[config.mk]
export PLATFORM = asap7
export DESIGN_NAME = classify_layer_seq
export DESIGN_NICKNAME = d
export VERILOG_FILES = /design/src/rtl/classify_layer_seq_pkg.sv /design/src/rtl/classify_layer_seq_mac.sv /design/src/rtl/classify_layer_seq.sv
export SDC_FILE = /design/constraint.sdc
export NUM_CORES = 1
export LEC_CHECK = 0
export ABC_AREA = 1
export BUFFER_PORTS_ARGS = -buffer_cell BUFx2_ASAP7_75t_R
export CORE_UTILIZATION = 45
export CORNER = BC
export CTS_BUF_LIST = BUFx8_ASAP7_75t_R
export DETAILED_ROUTE_END_ITERATION = 8
export PLACE_DENSITY_LB_ADDON = 0.08
export SYNTH_ARGS = -nofsm -noshare
export SYNTH_HDL_FRONTEND = slang
export SYNTH_SLANG_ARGS = --single-unit
[constraint.sdc]
# times in ps, capacitances in fF
create_clock -name clk -period 2050 [get_ports clk]
set_clock_uncertainty 20 [all_clocks]
set_input_delay 410 -clock clk [delete_from_list [all_inputs] [get_ports clk]]
set_output_delay 410 -clock clk [all_outputs]
set_load 5 [all_outputs]
[src/rtl/classify_layer_seq_pkg.sv]
// Shared configuration for the sequential classify layer: width derivations,
// the ReLU/saturate helper, FSM state encoding and flat-vector packing macros.
`ifndef CLASSIFY_LAYER_SEQ_PKG_SV
`define CLASSIFY_LAYER_SEQ_PKG_SV

// Element idx of a flat 1D vector of w-bit elements
`define CLS_ELEM1D(vec, idx, w) vec[(idx)*(w) +: (w)]
// Element [row][col] of a flat row-major 2D vector with ncol columns
`define CLS_ELEM2D(vec, row, col, ncol, w) vec[((row)*(ncol)+(col))*(w) +: (w)]

package classify_layer_seq_pkg;

   typedef enum logic [1:0] {
      IDLE  = 2'd0,
      MAC   = 2'd1,
      WRITE = 2'd2,
      DONE  = 2'd3
   } state_t;

   // Accumulator width: full product plus growth for IN_DIM terms plus bias
   function automatic int acc_bits(input int in_bits, input int in_dim);
      return 2*in_bits + $clog2(in_dim) + 1;
   endfunction

   function automatic int class_bits(input int out_dim);
      return $clog2(out_dim);
   endfunction

   // Optional ReLU followed by clamping to a signed out_bits range; works on
   // a 64-bit carrier so one helper serves every parameterisation
   function automatic logic signed [63:0] relu_sat(input logic signed [63:0] value,
                                                   input logic relu_en,
                                                   input int out_bits);
      logic signed [63:0] hi;
      logic signed [63:0] lo;
      logic signed [63:0] r;
      hi = (64'sd1 <<< (out_bits-1)) - 64'sd1;
      lo = -(64'sd1 <<< (out_bits-1));
      r  = value;
      if (relu_en && (r < 0)) r = '0;
      if (r > hi)      r = hi;
      else if (r < lo) r = lo;
      return r;
   endfunction

endpackage

`endif

[src/rtl/classify_layer_seq_mac.sv]
// Single signed multiply-accumulate with the fixed-point shift, optional ReLU
// and output saturation. Sequencing is owned by the instantiating FSM.
module mac_sat_unit
   import classify_layer_seq_pkg::*;
#(
   parameter int IW        = 12,
   parameter int OW        = 8,
   parameter int ACCW      = 28,
   parameter int FRAC_BITS = 0
)
(
   input  logic          clk,
   input  logic          rst_n,
   input  logic          load,
   input  logic          mac_en,
   input  logic          relu_en,
   input  logic [IW-1:0] bias,
   input  logic [IW-1:0] x,
   input  logic [IW-1:0] w,
   output logic [OW-1:0] score
);

   logic signed [2*IW-1:0] x_ext;
   logic signed [2*IW-1:0] w_ext;
   logic signed [2*IW-1:0] product;
   logic signed [ACCW-1:0] bias_ext;
   logic signed [ACCW-1:0] acc;
   logic signed [ACCW-1:0] shifted;

   // Operands are widened first so the product keeps full signed precision
   assign x_ext    = {{IW{x[IW-1]}}, x};
   assign w_ext    = {{IW{w[IW-1]}}, w};
   assign product  = x_ext * w_ext;
   assign bias_ext = {{(ACCW-IW){bias[IW-1]}}, bias} <<< FRAC_BITS;

   // Accumulator: bias preload starts a column, each enabled cycle adds one term
   always_ff @(posedge clk or negedge rst_n) begin
      if (!rst_n) begin
         acc <= '0;
      end else if (load) begin
         acc <= bias_ext;
      end else if (mac_en) begin
         acc <= acc + {{(ACCW-2*IW){product[2*IW-1]}}, product};
      end
   end

   // Drop fractional bits, then ReLU/saturate into the output score width
   assign shifted = acc >>> FRAC_BITS;
   assign score   = OW'(relu_sat({{(64-ACCW){shifted[ACCW-1]}}, shifted}, relu_en, OW));

endmodule

[src/rtl/classify_layer_seq.sv]
// Time-multiplexed classify layer: one MAC per cycle walks every input of
// every class, writes saturated scores column by column and reports argmax.
module classify_layer_seq
   import classify_layer_seq_pkg::*;
#(
   parameter int INPUT_BITLENGTH  = 12,
   parameter int OUTPUT_BITLENGTH = 8,
   parameter int IN_DIM           = 5,
   parameter int OUT_DIM          = 2,
   parameter int FRAC_BITS        = 0
)
(
   input  logic                                        clk,
   input  logic                                        rst_n,
   input  logic                                        start,
   input  logic                                        act_sel,
   input  logic [IN_DIM*INPUT_BITLENGTH-1:0]           InputHV,
   input  logic [IN_DIM*OUT_DIM*INPUT_BITLENGTH-1:0]   C_WeightI,
   input  logic [OUT_DIM*INPUT_BITLENGTH-1:0]          C_BiasI,
   output logic                                        busy,
   output logic                                        done,
   output logic [OUT_DIM*OUTPUT_BITLENGTH-1:0]         Output,
   output logic [class_bits(OUT_DIM)-1:0]              class_idx
);

   localparam int ACC_BITLENGTH = acc_bits(INPUT_BITLENGTH, IN_DIM);
   localparam int CLASS_BITS    = class_bits(OUT_DIM);
   localparam int IDX_BITS      = (IN_DIM > 1) ? $clog2(IN_DIM) : 1;
   localparam logic [IDX_BITS-1:0]   I_LAST = IDX_BITS'(IN_DIM-1);
   localparam logic [CLASS_BITS-1:0] J_LAST = CLASS_BITS'(OUT_DIM-1);

   state_t                               state;
   state_t                               state_next;
   logic        [IDX_BITS-1:0]           i_cnt;
   logic        [CLASS_BITS-1:0]         j_cnt;
   logic        [CLASS_BITS-1:0]         bias_idx;
   logic        [CLASS_BITS-1:0]         best_idx;
   logic signed [OUTPUT_BITLENGTH-1:0]   best_score;
   logic signed [OUTPUT_BITLENGTH-1:0]   score;
   logic        [INPUT_BITLENGTH-1:0]    x_cur;
   logic        [INPUT_BITLENGTH-1:0]    w_cur;
   logic        [INPUT_BITLENGTH-1:0]    bias_cur;
   logic                                 act_q;
   logic                                 load;
   logic                                 mac_en;

   assign x_cur    = `CLS_ELEM1D(InputHV, i_cnt, INPUT_BITLENGTH);
   assign w_cur    = `CLS_ELEM2D(C_WeightI, i_cnt, j_cnt, OUT_DIM, INPUT_BITLENGTH);
   assign bias_cur = `CLS_ELEM1D(C_BiasI, bias_idx, INPUT_BITLENGTH);

   mac_sat_unit #(
      .IW        (INPUT_BITLENGTH),
      .OW        (OUTPUT_BITLENGTH),
      .ACCW      (ACC_BITLENGTH),
      .FRAC_BITS (FRAC_BITS)
   ) u_mac (
      .clk     (clk),
      .rst_n   (rst_n),
      .load    (load),
      .mac_en  (mac_en),
      .relu_en (act_q),
      .bias    (bias_cur),
      .x       (x_cur),
      .w       (w_cur),
      .score   (score)
   );

   // State register
   always_ff @(posedge clk or negedge rst_n) begin
      if (!rst_n) state <= IDLE;
      else        state <= state_next;
   end

   // Next state plus MAC control; the bias for the next column is preloaded
   // during WRITE so the following MAC cycle starts from it
   always_comb begin
      state_next = state;
      load       = 1'b0;
      mac_en     = 1'b0;
      bias_idx   = '0;
      case (state)
         IDLE: begin
            if (start) begin
               load       = 1'b1;
               state_next = MAC;
            end
         end
         MAC: begin
            mac_en = 1'b1;
            if (i_cnt == I_LAST) state_next = WRITE;
         end
         WRITE: begin
            if (j_cnt == J_LAST) begin
               state_next = DONE;
            end else begin
               load       = 1'b1;
               bias_idx   = j_cnt + 1'b1;
               state_next = MAC;
            end
         end
         DONE: state_next = IDLE;
         default: state_next = IDLE;
      endcase
   end

   // Counters, score write-back, running argmax and handshake outputs
   always_ff @(posedge clk or negedge rst_n) begin
      if (!rst_n) begin
         i_cnt      <= '0;
         j_cnt      <= '0;
         act_q      <= 1'b0;
         best_score <= '0;
         best_idx   <= '0;
         Output     <= '0;
         class_idx  <= '0;
         busy       <= 1'b0;
         done       <= 1'b0;
      end else begin
         done <= (state == DONE);
         case (state)
            IDLE: begin
               if (start) begin
                  i_cnt <= '0;
                  j_cnt <= '0;
                  act_q <= act_sel;
                  busy  <= 1'b1;
               end
            end
            MAC: begin
               if (i_cnt != I_LAST) i_cnt <= i_cnt + 1'b1;
            end
            WRITE: begin
               `CLS_ELEM1D(Output, j_cnt, OUTPUT_BITLENGTH) <= score;
               if ((j_cnt == '0) || (score > best_score)) begin
                  best_score <= score;
                  best_idx   <= j_cnt;
               end
               if (j_cnt != J_LAST) begin
                  j_cnt <= j_cnt + 1'b1;
                  i_cnt <= '0;
               end
            end
            DONE: begin
               class_idx <= best_idx;
               busy      <= 1'b0;
            end
            default: ;
         endcase
      end
   end

endmodule

[asap7_excerpts/config.mk]
# Excerpt of asap7/config.mk
# A value set with ?= is a default, which the design's own settings replace.
export DONT_USE_CELLS          = *x1p*_ASAP7* *xp*_ASAP7*
export DONT_USE_CELLS          += SDF* ICG*
export IO_PLACER_H             ?= M4
export IO_PLACER_V             ?= M5
export PLACE_DENSITY ?= 0.60
export MIN_ROUTING_LAYER       ?= M2
export MIN_CLK_ROUTING_LAYER   ?= M4
export MAX_ROUTING_LAYER       ?= M7
[asap7_excerpts/tech.lef]
# Excerpt of asap7/lef/asap7_tech_1x_201209.lef
LAYER M1
  TYPE ROUTING ;
  DIRECTION VERTICAL ;
  PITCH 0.036 ;
  WIDTH 0.018 ;
END M1
LAYER M2
  TYPE ROUTING ;
  DIRECTION HORIZONTAL ;
  WIDTH 0.018 ;
  PITCH 0.045 0.036 ;
END M2
LAYER M3
  TYPE ROUTING ;
  DIRECTION VERTICAL ;
  PITCH 0.036 ;
  WIDTH 0.018 ;
END M3
LAYER M4
  TYPE ROUTING ;
  DIRECTION HORIZONTAL ;
  PITCH 0.048 ;
  WIDTH 0.024 ;
END M4
LAYER M5
  TYPE ROUTING ;
  DIRECTION VERTICAL ;
  PITCH 0.048 ;
  WIDTH 0.024 ;
END M5
LAYER M6
  TYPE ROUTING ;
  DIRECTION HORIZONTAL ;
  PITCH 0.064 ;
  WIDTH 0.032 ;
END M6
LAYER M7
  TYPE ROUTING ;
  DIRECTION VERTICAL ;
  PITCH 0.064 ;
  WIDTH 0.032 ;
  TYPE ROUTING ;
  DIRECTION VERTICAL ;
END M7
# Excerpt of asap7/lef/asap7sc7p5t_28_R_1x_220121a.lef
SITE asap7sc7p5t
  CLASS CORE ;
  SIZE 0.054 BY 0.270 ;
END asap7sc7p5t
[asap7_excerpts/setRC.tcl]
# Excerpt of asap7/setRC.tcl
# kohm/um and fF/um, for estimates until the routed wires are extracted.
set_layer_rc -layer M2 -resistance 4.62311E-02 -capacitance 1.84542E-01
set_layer_rc -layer M3 -resistance 3.63251E-02 -capacitance 1.53955E-01
set_layer_rc -layer M4 -resistance 2.03083E-02 -capacitance 1.89434E-01
set_layer_rc -layer M5 -resistance 1.93005E-02 -capacitance 1.71593E-01
set_layer_rc -layer M6 -resistance 1.18619E-02 -capacitance 1.76146E-01
set_layer_rc -layer M7 -resistance 1.25311E-02 -capacitance 1.47030E-01
set_wire_rc -signal -resistance 3.23151E-02 -capacitance 1.73323E-01
set_wire_rc -clock -resistance 5.13971E-02 -capacitance 1.44549E-01
[asap7_excerpts/cells.lib]
/* An excerpt, not the whole library; the values are those that the flow read. Cells: for some kinds
   of gate, the type with the most total area after synthesis (run 1). Some cells of the worst setup
   path after layout (run 1) are included. Some of that path's arcs have their delay table, with
   only the index points near the path's slews and loads. Further tables are examples, with their
   first few index points only. All files have the units and conditions of the first. Other cells,
   attributes and tables are omitted. */
/* asap7/lib/NLDM/asap7sc7p5t_AO_RVT_FF_nldm_211120.lib.gz */
library (asap7sc7p5t_AO_RVT_FF_nldm_211120) {
  delay_model : table_lookup;
  capacitive_load_unit (1,ff);
  leakage_power_unit : "1pW";
  time_unit : "1ps";
  voltage_unit : "1V";
  nom_temperature : 0;
  nom_voltage : 0.77;
  operating_conditions (PVT_0P77V_0C) {
    process : 1;
    temperature : 0;
    voltage : 0.77;
  }
  lu_table_template (delay_template_7x7_x1) {
    variable_1 : input_net_transition;
    variable_2 : total_output_net_capacitance;
  }
  cell (AOI21x1_ASAP7_75t_R) {
    area : 0.11664;
    pin (Y) {
      direction : output;
      function : "(!A1 * !B) + (!A2 * !B)";
      timing () {
        related_pin : "A2";
        timing_sense : negative_unate;
        timing_type : combinational;
        cell_rise (delay_template_7x7_x1) {
          index_1 ("10, 20");
          index_2 ("0.72, 1.44, 2.88");
          values ( \
            "8.77546, 10.6628, 14.3608", \
            "10.5845, 12.7651, 16.7629" \
          );
        }
      }
    }
    pin (A1) {
      direction : input;
      capacitance : 1.23979;
    }
    pin (A2) {
      direction : input;
      capacitance : 1.08977;
    }
    pin (B) {
      direction : input;
      capacitance : 1.24162;
    }
  }
}
/* asap7/lib/NLDM/asap7sc7p5t_INVBUF_RVT_FF_nldm_220122.lib.gz */
library (asap7sc7p5t_INVBUF_RVT_FF_nldm_211120) {
  lu_table_template (delay_template_7x7_x1) {
    variable_1 : input_net_transition;
    variable_2 : total_output_net_capacitance;
  }
  cell (INVx1_ASAP7_75t_R) {
    area : 0.04374;
    pin (Y) {
      direction : output;
      function : "!A";
      timing () {
        related_pin : "A";
        timing_sense : negative_unate;
        timing_type : combinational;
        cell_rise (delay_template_7x7_x1) {
          index_1 ("5, 10, 20, 40, 80, 160");
          index_2 ("0.72, 1.44, 2.88, 5.76");
          values ( \
            "5.14806, 7.10554, 10.9386, 18.4988", \
            "6.61307, 8.77241, 12.5882, 20.1878", \
            "8.68634, 11.5546, 16.0743, 23.6779", \
            "11.5826, 15.3862, 21.4407, 30.6086", \
            "15.5679, 20.7902, 28.861, 41.2033", \
            "21.3729, 28.3053, 39.0587, 55.8996" \
          );
        }
      }
    }
    pin (A) {
      direction : input;
      capacitance : 0.683716;
    }
  }
}
/* asap7/lib/NLDM/asap7sc7p5t_OA_RVT_FF_nldm_211120.lib.gz */
library (asap7sc7p5t_OA_RVT_FF_nldm_211120) {
  lu_table_template (delay_template_7x7_x1) {
    variable_1 : input_net_transition;
    variable_2 : total_output_net_capacitance;
  }
  cell (OA21x2_ASAP7_75t_R) {
    area : 0.10206;
    pin (Y) {
      direction : output;
      function : "(A1 * B) + (A2 * B)";
      timing () {
        related_pin : "A2";
        timing_sense : positive_unate;
        timing_type : combinational;
        cell_rise (delay_template_7x7_x1) {
          index_1 ("5, 10, 20");
          index_2 ("1.44, 2.88, 5.76");
          values ( \
            "15.2143, 17.7537, 22.1247", \
            "16.5926, 19.1316, 23.4977", \
            "19.3188, 21.8512, 26.2193" \
          );
        }
      }
    }
    pin (A1) {
      direction : input;
      capacitance : 0.618357;
    }
    pin (A2) {
      direction : input;
      capacitance : 0.64849;
    }
    pin (B) {
      direction : input;
      capacitance : 0.636321;
    }
  }
}
/* asap7/lib/NLDM/asap7sc7p5t_SIMPLE_RVT_FF_nldm_211120.lib.gz */
library (asap7sc7p5t_SIMPLE_RVT_FF_nldm_250407) {
  lu_table_template (delay_template_7x7) {
    variable_1 : input_net_transition;
    variable_2 : total_output_net_capacitance;
  }
  power_lut_template (power_template_7x7) {
    variable_1 : input_transition_time;
    variable_2 : total_output_net_capacitance;
  }
  cell (AND2x4_ASAP7_75t_R) {
    area : 0.1458;
    pin (Y) {
      direction : output;
      function : "(A * B)";
      timing () {
        related_pin : "A";
        timing_sense : positive_unate;
        timing_type : combinational;
        cell_fall (delay_template_7x7) {
          index_1 ("20, 40, 80");
          index_2 ("2.88, 5.76, 11.52");
          values ( \
            "19.2737, 21.5035, 25.3264", \
            "24.3851, 26.717, 30.6194", \
            "31.6507, 34.1595, 38.2088" \
          );
        }
      }
    }
    pin (A) {
      direction : input;
      capacitance : 1.12829;
    }
    pin (B) {
      direction : input;
      capacitance : 1.0873;
    }
  }
  cell (FAx1_ASAP7_75t_R) {
    area : 0.20412;
    cell_leakage_power : 145.43;
    leakage_power () {
      value : 145.43;
    }
    pin (CON) {
      direction : output;
      function : "(!A * !B) + (!A * !CI) + (!B * !CI)";
      internal_power () {
        related_pin : "CI";
        rise_power (power_template_7x7) {
          index_1 ("5, 10, 20");
          index_2 ("0.72, 1.44");
          values ( \
            "0.563796, 0.567679", \
            "0.555499, 0.561588", \
            "0.542444, 0.551325" \
          );
        }
      }
    }
    pin (SN) {
      direction : output;
      function : "(A * B * !CI) + (A * !B * CI) + (!A * B * CI) + (!A * !B * !CI)";
      timing () {
        related_pin : "CI";
        timing_sense : non_unate;
        timing_type : combinational;
        cell_fall (delay_template_7x7) {
          index_1 ("10, 20, 40");
          index_2 ("1.44, 2.88, 5.76");
          values ( \
            "36.8233, 54.9027, 90.6886", \
            "39.8049, 57.9584, 93.8075", \
            "45.6047, 64.1416, 100.149" \
          );
        }
      }
    }
    pin (A) {
      direction : input;
      capacitance : 2.04328;
    }
    pin (B) {
      direction : input;
      capacitance : 2.24198;
    }
    pin (CI) {
      direction : input;
      capacitance : 1.65129;
    }
  }
  cell (NOR2x1_ASAP7_75t_R) {
    area : 0.08748;
    cell_leakage_power : 45.8729;
    leakage_power () {
      value : 45.8729;
    }
    pin (Y) {
      direction : output;
      function : "(!A * !B)";
      timing () {
        related_pin : "A";
        timing_sense : negative_unate;
        timing_type : combinational;
        cell_fall (delay_template_7x7) {
          index_1 ("20, 40, 80");
          index_2 ("0.72, 1.44, 2.88, 5.76, 11.52");
          values ( \
            "10.7685, 13.0528, 16.8839, 23.7075, 37.1277", \
            "13.8616, 16.8677, 21.8466, 29.9675, 43.6113", \
            "18.0619, 21.9238, 28.4973, 39.1519, 55.9191" \
          );
        }
      }
    }
    pin (A) {
      direction : input;
      capacitance : 1.08944;
    }
    pin (B) {
      direction : input;
      capacitance : 1.10419;
    }
  }
  cell (OR3x1_ASAP7_75t_R) {
    area : 0.08748;
    pin (Y) {
      direction : output;
      function : "(A) + (B) + (C)";
      timing () {
        related_pin : "C";
        timing_sense : positive_unate;
        timing_type : combinational;
        cell_rise (delay_template_7x7) {
          index_1 ("10, 20");
          index_2 ("1.44, 2.88, 5.76");
          values ( \
            "14.5187, 18.4588, 26.1108", \
            "16.8763, 20.8382, 28.5118" \
          );
        }
      }
    }
    pin (A) {
      direction : input;
      capacitance : 0.653695;
    }
    pin (B) {
      direction : input;
      capacitance : 0.613187;
    }
    pin (C) {
      direction : input;
      capacitance : 0.646268;
    }
  }
}
/* asap7/lib/NLDM/asap7sc7p5t_SEQ_RVT_FF_nldm_220123.lib */
library (asap7sc7p5t_SEQ_RVT_FF_nldm_220123) {
  power_lut_template (passive_power_template_7x1) {
    variable_1 : input_transition_time;
  }
  cell (DFFASRHQNx1_ASAP7_75t_R) {
    area : 0.37908;
    leakage_power () {
      value : 190.671;
    }
    pin (QN) {
      direction : output;
      function : "IQN";
    }
    pin (CLK) {
      direction : input;
      capacitance : 0.503152;
      internal_power () {
        when : "(!D * !RESETN * !SETN * !QN)";
        rise_power (passive_power_template_7x1) {
          index_1 ("5, 10, 20");
          values ( \
            "0.3345, 0.32966, 0.324972" \
          );
        }
      }
    }
    pin (D) {
      direction : input;
      capacitance : 0.623429;
    }
    pin (RESETN) {
      direction : input;
      capacitance : 0.802909;
    }
    pin (SETN) {
      direction : input;
      capacitance : 1.16446;
    }
    ff (IQN,IQNN) {
      clear : "!SETN";
      clocked_on : "CLK";
      next_state : "!D";
      preset : "!RESETN";
    }
  }
}
Use of the excerpt's cells after synthesis (run 1)
Cells by type
  FAx1: number 118, area 24.086 sq um
  DFFASRHQNx1: number 63, area 23.882 sq um
  NOR2x1: number 197, area 17.234 sq um
  INVx1: number 354, area 15.484 sq um
  AOI21x1: number 120, area 13.997 sq um
  OA21x2: number 54, area 5.511 sq um
  AND2x4: number 2, area 0.292 sq um
  OR3x1: number 2, area 0.175 sq um
  other types (37): number 918, area 98.502 sq um
  all cells: number 1828, area 199.163 sq um

Slew, load and delay along the final worst setup path (run 1)
Extracted parasitics: loads include the wires, and delays are computed at the effective capacitance, not at the whole load.
Launch
  kind: input -> register
  input arrival: 410.0 ps
Arc by arc
  BUFx2: arc A->Y, edge in and out rise->rise, input wire delay 0.0 ps, input transition 0.1 ps, load 0.69 fF, cell delay 10.1 ps
  OA21x2: arc A2->Y, edge in and out rise->rise, input wire delay 0.0 ps, input transition 5.4 ps, load 0.71 fF, cell delay 14.0 ps
  OA21x2: arc B->Y, edge in and out rise->rise, input wire delay 0.1 ps, input transition 10.7 ps, load 0.78 fF, cell delay 16.1 ps
  OR3x1: arc C->Y, edge in and out rise->rise, input wire delay 0.1 ps, input transition 10.4 ps, load 1.54 fF, cell delay 14.8 ps
  OAI21x1: arc A2->Y, edge in and out rise->fall, input wire delay 0.2 ps, input transition 11.8 ps, load 2.81 fF, cell delay 11.6 ps
  NAND2x1: arc B->Y, edge in and out fall->rise, input wire delay 0.3 ps, input transition 47.5 ps, load 11.03 fF, cell delay 47.4 ps
  AND2x2: arc B->Y, edge in and out rise->rise, input wire delay 2.2 ps, input transition 76.4 ps, load 1.76 fF, cell delay 26.9 ps
  FAx1: arc CI->SN, edge in and out rise->fall, input wire delay 0.1 ps, input transition 11.0 ps, load 2.42 fF, cell delay 49.2 ps
  XOR2x2: arc A->Y, edge in and out fall->rise, input wire delay 0.2 ps, input transition 51.6 ps, load 1.76 fF, cell delay 33.5 ps
  FAx1: arc CI->SN, edge in and out rise->fall, input wire delay 0.1 ps, input transition 10.5 ps, load 3.85 fF, cell delay 66.4 ps
  INVx1: arc A->Y, edge in and out fall->rise, input wire delay 0.3 ps, input transition 79.1 ps, load 2.89 fF, cell delay 28.7 ps
  OAI21x1: arc B->Y, edge in and out rise->fall, input wire delay 0.1 ps, input transition 35.5 ps, load 3.64 fF, cell delay 20.2 ps
  [17 not listed]
  AND2x2: arc B->Y, edge in and out fall->fall, input wire delay 0.0 ps, input transition 14.4 ps, load 0.73 fF, cell delay 15.9 ps
  INVx1: arc A->Y, edge in and out fall->rise, input wire delay 0.0 ps, input transition 5.6 ps, load 1.34 fF, cell delay 7.0 ps
  AND3x1: arc A->Y, edge in and out rise->rise, input wire delay 0.1 ps, input transition 10.0 ps, load 3.21 fF, cell delay 25.2 ps
  NOR2x1: arc A->Y, edge in and out rise->fall, input wire delay 0.2 ps, input transition 23.8 ps, load 2.21 fF, cell delay 15.9 ps
  INVx1: arc A->Y, edge in and out fall->rise, input wire delay 0.1 ps, input transition 18.5 ps, load 3.72 fF, cell delay 17.6 ps
  NOR2x1: arc A->Y, edge in and out rise->fall, input wire delay 0.1 ps, input transition 26.1 ps, load 3.46 fF, cell delay 19.8 ps
  AND2x4: arc A->Y, edge in and out fall->fall, input wire delay 0.2 ps, input transition 24.9 ps, load 2.83 fF, cell delay 20.4 ps
  INVx2: arc A->Y, edge in and out fall->rise, input wire delay 0.1 ps, input transition 7.5 ps, load 1.34 fF, cell delay 5.4 ps
  OAI21x1: arc A1->Y, edge in and out rise->fall, input wire delay 0.2 ps, input transition 6.2 ps, load 1.24 fF, cell delay 7.0 ps
  AOI21x1: arc A2->Y, edge in and out fall->rise, input wire delay 0.1 ps, input transition 13.5 ps, load 1.14 fF, cell delay 10.6 ps
  NAND2x1: arc B->Y, edge in and out rise->fall, input wire delay 0.1 ps, input transition 32.4 ps, load 1.13 fF, cell delay 10.1 ps
  AOI21x1: arc A2->Y, edge in and out fall->rise, input wire delay 0.1 ps, input transition 13.2 ps, load 0.75 fF, cell delay 9.4 ps
At the end point
  arrival: 1275.7 ps
  required time: 2056.2 ps
  path slack: 780.5 ps

==> metrics.cfg, run 1 <==
[global_routing]
grt-ovfl-total = 0
grt_max_degree = 85
grt_usage_pct = 10.41
grt_pass1_vias = 14325
grt_pass1_wl_mm = 7.222

[die]
dieHeight_microns = 23.04
coreArea_sq_um = 436.7
ioPinCount = 227
die_area_sq_um = 530.7
start_util_pct = 45.60
rows = 77
die_w_microns = 23.04

[routing]
drt-total-wl_mm = 4.511
drtIter0Drc = 290
drt-vias-per-instance = 6.759
routedWlPerCell_microns = 2.028
vias = 15031
detail_route.drc_violations = 0
drtPass1Iterations = 4
ant_nets = 0

[worst_setup_path]
required_ps = 2056
timing.critical_path.mode_cell = INVx1
worstSetupStartpointType = primary input
slowest_stage = FAx1
critPathKind = primary input to flip-flop
critical_path_buf_inv_count = 8
endpoint_kind = flip-flop
arrival_ps = 1276
path_max_fanout = 13
crit_family = simple AND/OR/NAND/NOR gates
max_stage_delay_ps = 86

[clock_network]
postCtsSetupBuffers = 0
cts_hold_buffers = 0
clk_path_buf_depth = 2
clk_pin_slew_ps = 12
cts_sinks = 63
cts_tree = done
post_cts_resized = 0
cts_made_buffers = 9
clockRootBuffer = BUFx8
cts_max_level = 3
clkLatencyLatePin_ps = 42

[finish]
drive_gt1_share_pct = 29.47
final_nets = 2391
antenna_cells = 0
area_growth_pct = 10.50
stdcell_area_sq_um = 220.1

[worst_hold_path]
min_path_type = flip-flop to flip-flop

[logic_synthesis]
synthesis.area_sq_um = 199.2
ys_seq_elements = 63
syn_inst = 1828
synth_comb_area_leader = simple AND/OR/NAND/NOR gates
synth_area_leader_cell = FAx1
async_reset_ff_share_pct = 100.0
yosysTopAreaCellShare_pct = 12.09
yosys.area_share.xor_xnor_pct = 6.925
synthSimpleGateAreaFrac_pct = 32.40
yosys_warnings = 1
synth_most_common_cell = INVx1
ys_types = 45
synth.area.top_cells = FAx1 12%, DFFASRHQNx1 12%, NOR2x1 8.7%
synth-compound-area-share_pct = 25.38
post_synth.cell_area_avg_sq_um = 0.1090
synthTopCellsByCount = 354 x INVx1, 197 x NOR2x1, 170 x NAND2x1, 146 x AND2x2, 120 x AOI21x1
yosysSeqAreaShare_pct = 11.99
ys.flop_type = DFFASRHQNx1
synthAdderAreaFrac_pct = 12.42

[sta]
setup_viol = 0
min_period_over_period_pct = 61.93
timing.hold.ws_ps = 22.02
tightestPinTransition_ps = 252.3
rsz0062_at_grt = false
slew_viol_final = 0
min_period_ps = 1270
fmax_mhz = 787.7
maxSlewHeadroom_pct = 21.16
finalHoldViolations = 0
final.setup.tns_ps = 0

[run_status]
status = completed

[placed_design]
place.gp.congestion = 0.5901
dp_hpwl_mm = 3.897
dpl_cell_area_sq_um = 217.8
io_buffers = 226

[flow_run]
drv_cap = 0

cell usage in the layout, fill, tap and decap left out, drive strengths merged:
| master | instances |
|---|---|
| OA22 | 3 |
| XNOR2 | 11 |
| AOI22 | 23 |
| FA | 118 |
| AND5 | 3 |
| XOR2 | 75 |
| NAND2 | 184 |
| MAJ | 5 |
| NOR2 | 206 |
| OA21 | 54 |
| OAI22 | 3 |
| AO32 | 7 |
| OAI21 | 100 |
| AOI21 | 120 |
| TIEHI | 63 |
| DFFASRHQN | 63 |
| INV | 372 |
| AND4 | 1 |
| AO21 | 110 |
| NAND3 | 45 |
| OR2 | 30 |
| OR5 | 1 |
| OR4 | 8 |
| AO22 | 17 |
| OA211 | 4 |
| AND2 | 148 |
| NOR3 | 11 |
| BUF | 239 |
| AO221 | 9 |
| OR3 | 2 |
| AND3 | 31 |
| AOI211 | 4 |
final timing paths:
path / endpoint / startpoint / slack [ps] / cells after the start
worst max register to register: u_mac.acc[26] / i_cnt[2] / 904 / 39
worst min-delay path: best_idx / best_idx / 22 / 1
max in group asynchronous: best_score[2] / rst_n / 1571 / 1
worst min register to register: best_idx / best_idx / 22 / 1
worst max-delay path: u_mac.acc[26] / C_WeightI[84] / 780 / 41
min in group asynchronous: u_mac.acc[27] / rst_n / 373 / 1
stage by stage:
step	util (%)	setup slack, ps	cells
4_1_cts	50.40	776.7	2224
6_report	50.40	780.5	2224
3_5_place_dp	49.87	732.9	2208
2_1_floorplan	-	816.4	1890
3_3_place_gp	49.87	748.6	2208
5_1_grt	50.40	739.8	2224
logic make-up after synthesis:
group / after synthesis
buffers and inverters: 431
and+or+nand+nor: 670
adders and majority gates: 123
AOI/OAI and AO/OA: 454
other: 1
xor gates and xnor gates: 86
DFF: 63
registers in the layout, indices dropped and copies added, names as in the netlist:
name	count
Output	16
best_idx	1
state	2
busy	1
best_score	8
u_mac.acc	28
j_cnt	1
done	1
act_q	1
i_cnt	3
class_idx	1
per-layer routing:
layer / vias up / wire (microns) / track usage [%]
M1: 5895 / - / -
M2: 8328 / 1779 / 24.59
M3: 697 / 2193 / 20.71
M4: 111 / 443 / 3.785
M5: 0 / 96 / 1.679
M6: 0 / 0 / 0
M7: - / 0 / 0
layout make-up:
class                           instances  area [sq um]
Fill cell                            2551         216.6
Timing Repair Buffer                  228         16.71
Sequential cell                        63         23.88
Tie cell                               63         2.756
Clock buffer                           11         1.925
Tap cell                              154         4.491
Inverter                              367         16.33
Multi-Input combinational cell       1333         153.6
Clock inverter                          5        0.3791
worst register-to-register path: cells and delay by family, from the launching register on:
| kind | cells | stage delay, ps |
|---|---|---|
| adder cells (fa/ha/maj) | 4 | 221 |
| buffers and inverters | 9 | 245 |
| AO/OA/AOI/OAI | 13 | 267 |
| flip-flops | 1 | 123 |
| XOR/XNOR | 1 | 34 |
| AND/OR/NAND/NOR | 12 | 222 |
Power of run 1 is not shown: default switching activity piles up to over one toggle a cycle in this logic, so the estimate is an artifact.
==> run 2: changes to the inputs <==
clock period = 1170 ps   (was 2050 ps; I/O delays follow)
==> run 2 against run 1 <==
Compared with the run above: register-to-register slack got worse by 760 ps; global-route usage fell by 0.22 points; highest routed layer unchanged; first-iteration DRC count rose by 19%; critical path type unchanged.
==> metrics.cfg, run 2 (synthesis gave the netlist of run 1 again) <==
[clock_network]
cts_made_buffers = 9
clk_path_buf_depth = 2
cts_max_level = 3
postCtsSetupBuffers = 0
cts_sinks = 63
clk_pin_slew_ps = 12
post_cts_resized = 0
cts_tree = done
clockRootBuffer = BUFx8
cts_hold_buffers = 0
clkLatencyLatePin_ps = 41

[finish]
antenna_cells = 0
largest_register_ffs = 28
largest_register = u_mac.acc
layout_commonest_cell = INVx1
drive_gt1_share_pct = 29.54
nFillCells = 2515
fin_util_pct = 50.41
area_growth_pct = 10.53
reg_top3 = u_mac.acc (28), Output (16), best_score (8)
final_nets = 2393
final_cell_mix = 355 x INVx1, 226 x BUFx2, 197 x NOR2x1

[routing]
wl_m3_mm = 2.210
m2_length_mm = 1.759
vias = 15082
drtPass1Iterations = 4
ant_nets = 0
drt-total-wl_mm = 4.478
drtIter0Drc = 346
drt-vias-per-instance = 6.775
routedWlPerCell_microns = 2.012
wl_m4_microns = 394
detail_route.drc_violations = 0

[run_status]
status = completed

[die]
start_util_pct = 45.60
die_area_sq_um = 530.7
rows = 77
ioPinCount = 227
dieHeight_microns = 23.04
die_w_microns = 23.04
coreArea_sq_um = 436.7

[global_routing]
use_m2_pct = 23.47
use_m4_pct = 3.413
grt_pass1_wl_mm = 7.134
grt_pass1_vias = 14310
top_usage_layer = M2
grt-ovfl-total = 0
use_m3_pct = 20.87
grt_usage_pct = 10.19
grt_max_degree = 85

[sta]
min_period_over_period_pct = 88.17
slew_viol_final = 0
maxSlewHeadroom_pct = 20.22
tightestPinTransition_ps = 255.3
setup_viol = 0
timing.hold.ws_ps = 21.62
finalWorstSetupSlack_ps = 138.4
finalHoldViolations = 0
final.setup.tns_ps = 0
fmax_mhz = 969.3
rsz0062_at_grt = false
min_period_ps = 1032

[worst_setup_path]
path_max_fanout = 13
slowest_stage = FAx1
endpoint_kind = flip-flop
crit_family = simple AND/OR/NAND/NOR gates
timing.critical_path.mode_cell = INVx1
worstSetupStartpointType = primary input
arrival_ps = 1036
required_ps = 1175
critPathKind = primary input to flip-flop
max_stage_delay_ps = 64
critical_path_buf_inv_count = 9

[placed_design]
place.gp.congestion = 0.5751
pre_cts_ws_ps = 95.18
dp_hpwl_mm = 3.894
io_buffers = 226

[flow_run]
drv_cap = 0

[worst_hold_path]
min_path_type = flip-flop to flip-flop

-- run 2: area by class of cell --
type | count | area, sq um | area share (%)
multi-input combinational | 1333 | 153.6 | 69.78
tap | 154 | 4.491 | 2.040
inverter | 367 | 16.33 | 7.418
clock buffer | 10 | 1.750 | 0.7948
tie | 63 | 2.756 | 1.252
clock inverter | 6 | 0.4374 | 0.1987
sequential | 63 | 23.88 | 10.85
timing repair buffer | 230 | 16.88 | 7.669
-- run 2: path summary, 6_finish.rpt --
check / start / to / slack [ps] / cells after the start
hold / removal: best_idx / best_idx / 22 / 1
setup reg to reg: i_cnt[0] / u_mac.acc[26] / 149 / 43
hold reg to reg: best_idx / best_idx / 22 / 1
min in group asynchronous: rst_n / u_mac.acc[23] / 200 / 1
max in group asynchronous: rst_n / Output[9] / 864 / 1
setup / recovery: C_WeightI[12] / u_mac.acc[26] / 138 / 42
-- run 2: through the flow --
stage / cell area [sq um] / std cells
floorplan: 201.9 / 1890
global placement: 218.0 / 2210
detailed placement: 218.0 / 2210
CTS: 220.1 / 2226
global route: 220.1 / 2226
finish: 220.1 / 2226
-- run 2: routing by layer --
| metal | part of all wire [%] | vias up |
|---|---|---|
| M7 | 0 | - |
| M3 | 49 | 678 |
| M1 | - | 5901 |
| M5 | 2.5 | 0 |
| M6 | 0 | 0 |
| M2 | 39 | 8382 |
| M4 | 8.8 | 121 |
Power of run 2 is left out for the same reason.
==> run 3: changes to the inputs <==
GPL_TIMING_DRIVEN = 0   (was not set)
==> run 3 against run 2 <==
Compared with the run above: final cell count grew 2.7%; count of clock-buffer cells in the layout grew 2; setup slack lost 75 ps; fmax shrank 6.8%; worst hold slack gained 2.4 ps; utilization grew 1.2 points; non-clock buffer count grew 60; highest routed layer unchanged; routed wire length grew 5.3%.
==> metrics.cfg, run 3 (synthesis gave the netlist of run 1 again) <==
[worst_setup_path]
required_ps = 1175
critPathKind = primary input to flip-flop
timing.critical_path.mode_cell = INVx1
endpoint_kind = flip-flop
arrival_ps = 1112
worstSetupStartpointType = primary input
slowest_stage = FAx1
crit_family = compound AO/OA/AOI/OAI gates
path_max_fanout = 10
max_stage_delay_ps = 87
critical_path_buf_inv_count = 9

[die]
die_w_microns = 23.04
coreArea_sq_um = 436.7
ioPinCount = 227
die_area_sq_um = 530.7
dieHeight_microns = 23.04
rows = 77
start_util_pct = 45.60

[clock_network]
postCtsSetupBuffers = 0
clkLatencyLatePin_ps = 42
cts_max_level = 3
clockRootBuffer = BUFx8
cts_made_buffers = 9
clk_pin_slew_ps = 12
cts_sinks = 63
cts_tree = done
clk_path_buf_depth = 2
post_cts_resized = 0
cts_hold_buffers = 0

[finish]
final_nets = 2453
antenna_cells = 0
nFillCells = 2543
final_cell_mix = 354 x INVx1, 273 x BUFx2, 197 x NOR2x1
largest_register = u_mac.acc
area_growth_pct = 13.11
reg_top3 = u_mac.acc (28), Output (16), best_score (8)
largest_register_ffs = 28
drive_gt1_share_pct = 31.57
layout_commonest_cell = INVx1

[sta]
min_period_over_period_pct = 94.57
setup_viol = 0
finalHoldViolations = 0
fmax_mhz = 903.8
slew_viol_final = 0
rsz0062_at_grt = false
tightestPinTransition_ps = 258.0
min_period_ps = 1106
maxSlewHeadroom_pct = 19.39
final.setup.tns_ps = 0

[flow_run]
drv_cap = 0

[global_routing]
grt-ovfl-total = 0
grt_max_degree = 64
grt_pass1_vias = 14950
grt_usage_pct = 10.87
grt_pass1_wl_mm = 7.535

[placed_design]
place.gp.congestion = 0.5800
dp_hpwl_mm = 4.221
io_buffers = 226

[run_status]
status = completed

[routing]
wl_m3_mm = 2.350
drt-total-wl_mm = 4.714
ant_nets = 0
vias = 15429
drt-vias-per-instance = 6.749
m2_length_mm = 1.824
drtIter0Drc = 257
wl_m4_microns = 433
detail_route.drc_violations = 0
top_layer_used = M5
drtPass1Iterations = 4
routedWlPerCell_microns = 2.062

[worst_hold_path]
min_path_type = flip-flop to flip-flop

==> run 3: cell count changes in the layout (fill, tap and decap cells not counted), sizes merged <==
cell / delta
INV: -2
BUF: +62
==> run 3: worst register-to-register path, delay by kind of cell (launching register included) <==
| kind | cells | stage delay [ps] |
|---|---|---|
| AOI/OAI and AO/OA | 15 | 272 |
| xor gates and xnor gates | 1 | 34 |
| adders and majority gates | 4 | 219 |
| buffers and inverters | 11 | 237 |
| DFF | 1 | 47 |
| and+or+nand+nor | 12 | 201 |
==> run 3: cell type report <==
| type | count | area (sq um) | area share [%] |
|---|---|---|---|
| Multi-Input combinational cell | 1333 | 153.6 | 68.19 |
| Clock buffer | 12 | 2.100 | 0.9320 |
| Tie cell | 63 | 2.756 | 1.223 |
| Clock inverter | 4 | 0.3353 | 0.1489 |
| Buffer | 64 | 5.293 | 2.349 |
| Tap cell | 154 | 4.491 | 1.993 |
| Sequential cell | 63 | 23.88 | 10.60 |
| Inverter | 367 | 16.33 | 7.249 |
| Timing Repair Buffer | 226 | 16.48 | 7.313 |
==> run 3: through the flow <==
| stage | worst slack, ps | instances | area [sq um] | hold slack (ps) | util [%] |
|---|---|---|---|---|---|
| finish | 63.53 | 2286 | 225.3 | 23.99 | 51.58 |
| global route | 30.70 | 2286 | 225.3 | 25.14 | 51.58 |
| CTS | 62.54 | 2286 | 225.3 | 24.15 | 51.58 |
| detailed placement | 20.50 | 2270 | 222.8 | 23.53 | 51.03 |
| global placement | 29.78 | 2270 | 222.8 | 23.24 | 51.03 |
| floorplan | 112.4 | 1890 | 201.9 | 19.73 | - |
==> run 3: worst paths after layout <==
path | start | endpoint | slack [ps] | depth (start not counted)
setup reg to reg | i_cnt[1] | u_mac.acc[26] | 124 | 43
max in group asynchronous | rst_n | class_idx | 865 | 1
min in group asynchronous | rst_n | u_mac.acc[20] | 202 | 1
setup / recovery | C_WeightI[84] | u_mac.acc[26] | 64 | 42
hold reg to reg | u_mac.acc[2] | u_mac.acc[2] | 24 | 1
hold / removal | u_mac.acc[2] | u_mac.acc[2] | 24 | 1
==> run 3: metal layers <==
metal,vias up,GRT usage [%]
M1,6019,-
M2,8564,25.47
M3,745,22.47
M4,101,3.034
M5,0,1.793
M6,0,0
M7,-,0
Power of run 3 is left out for the same reason.
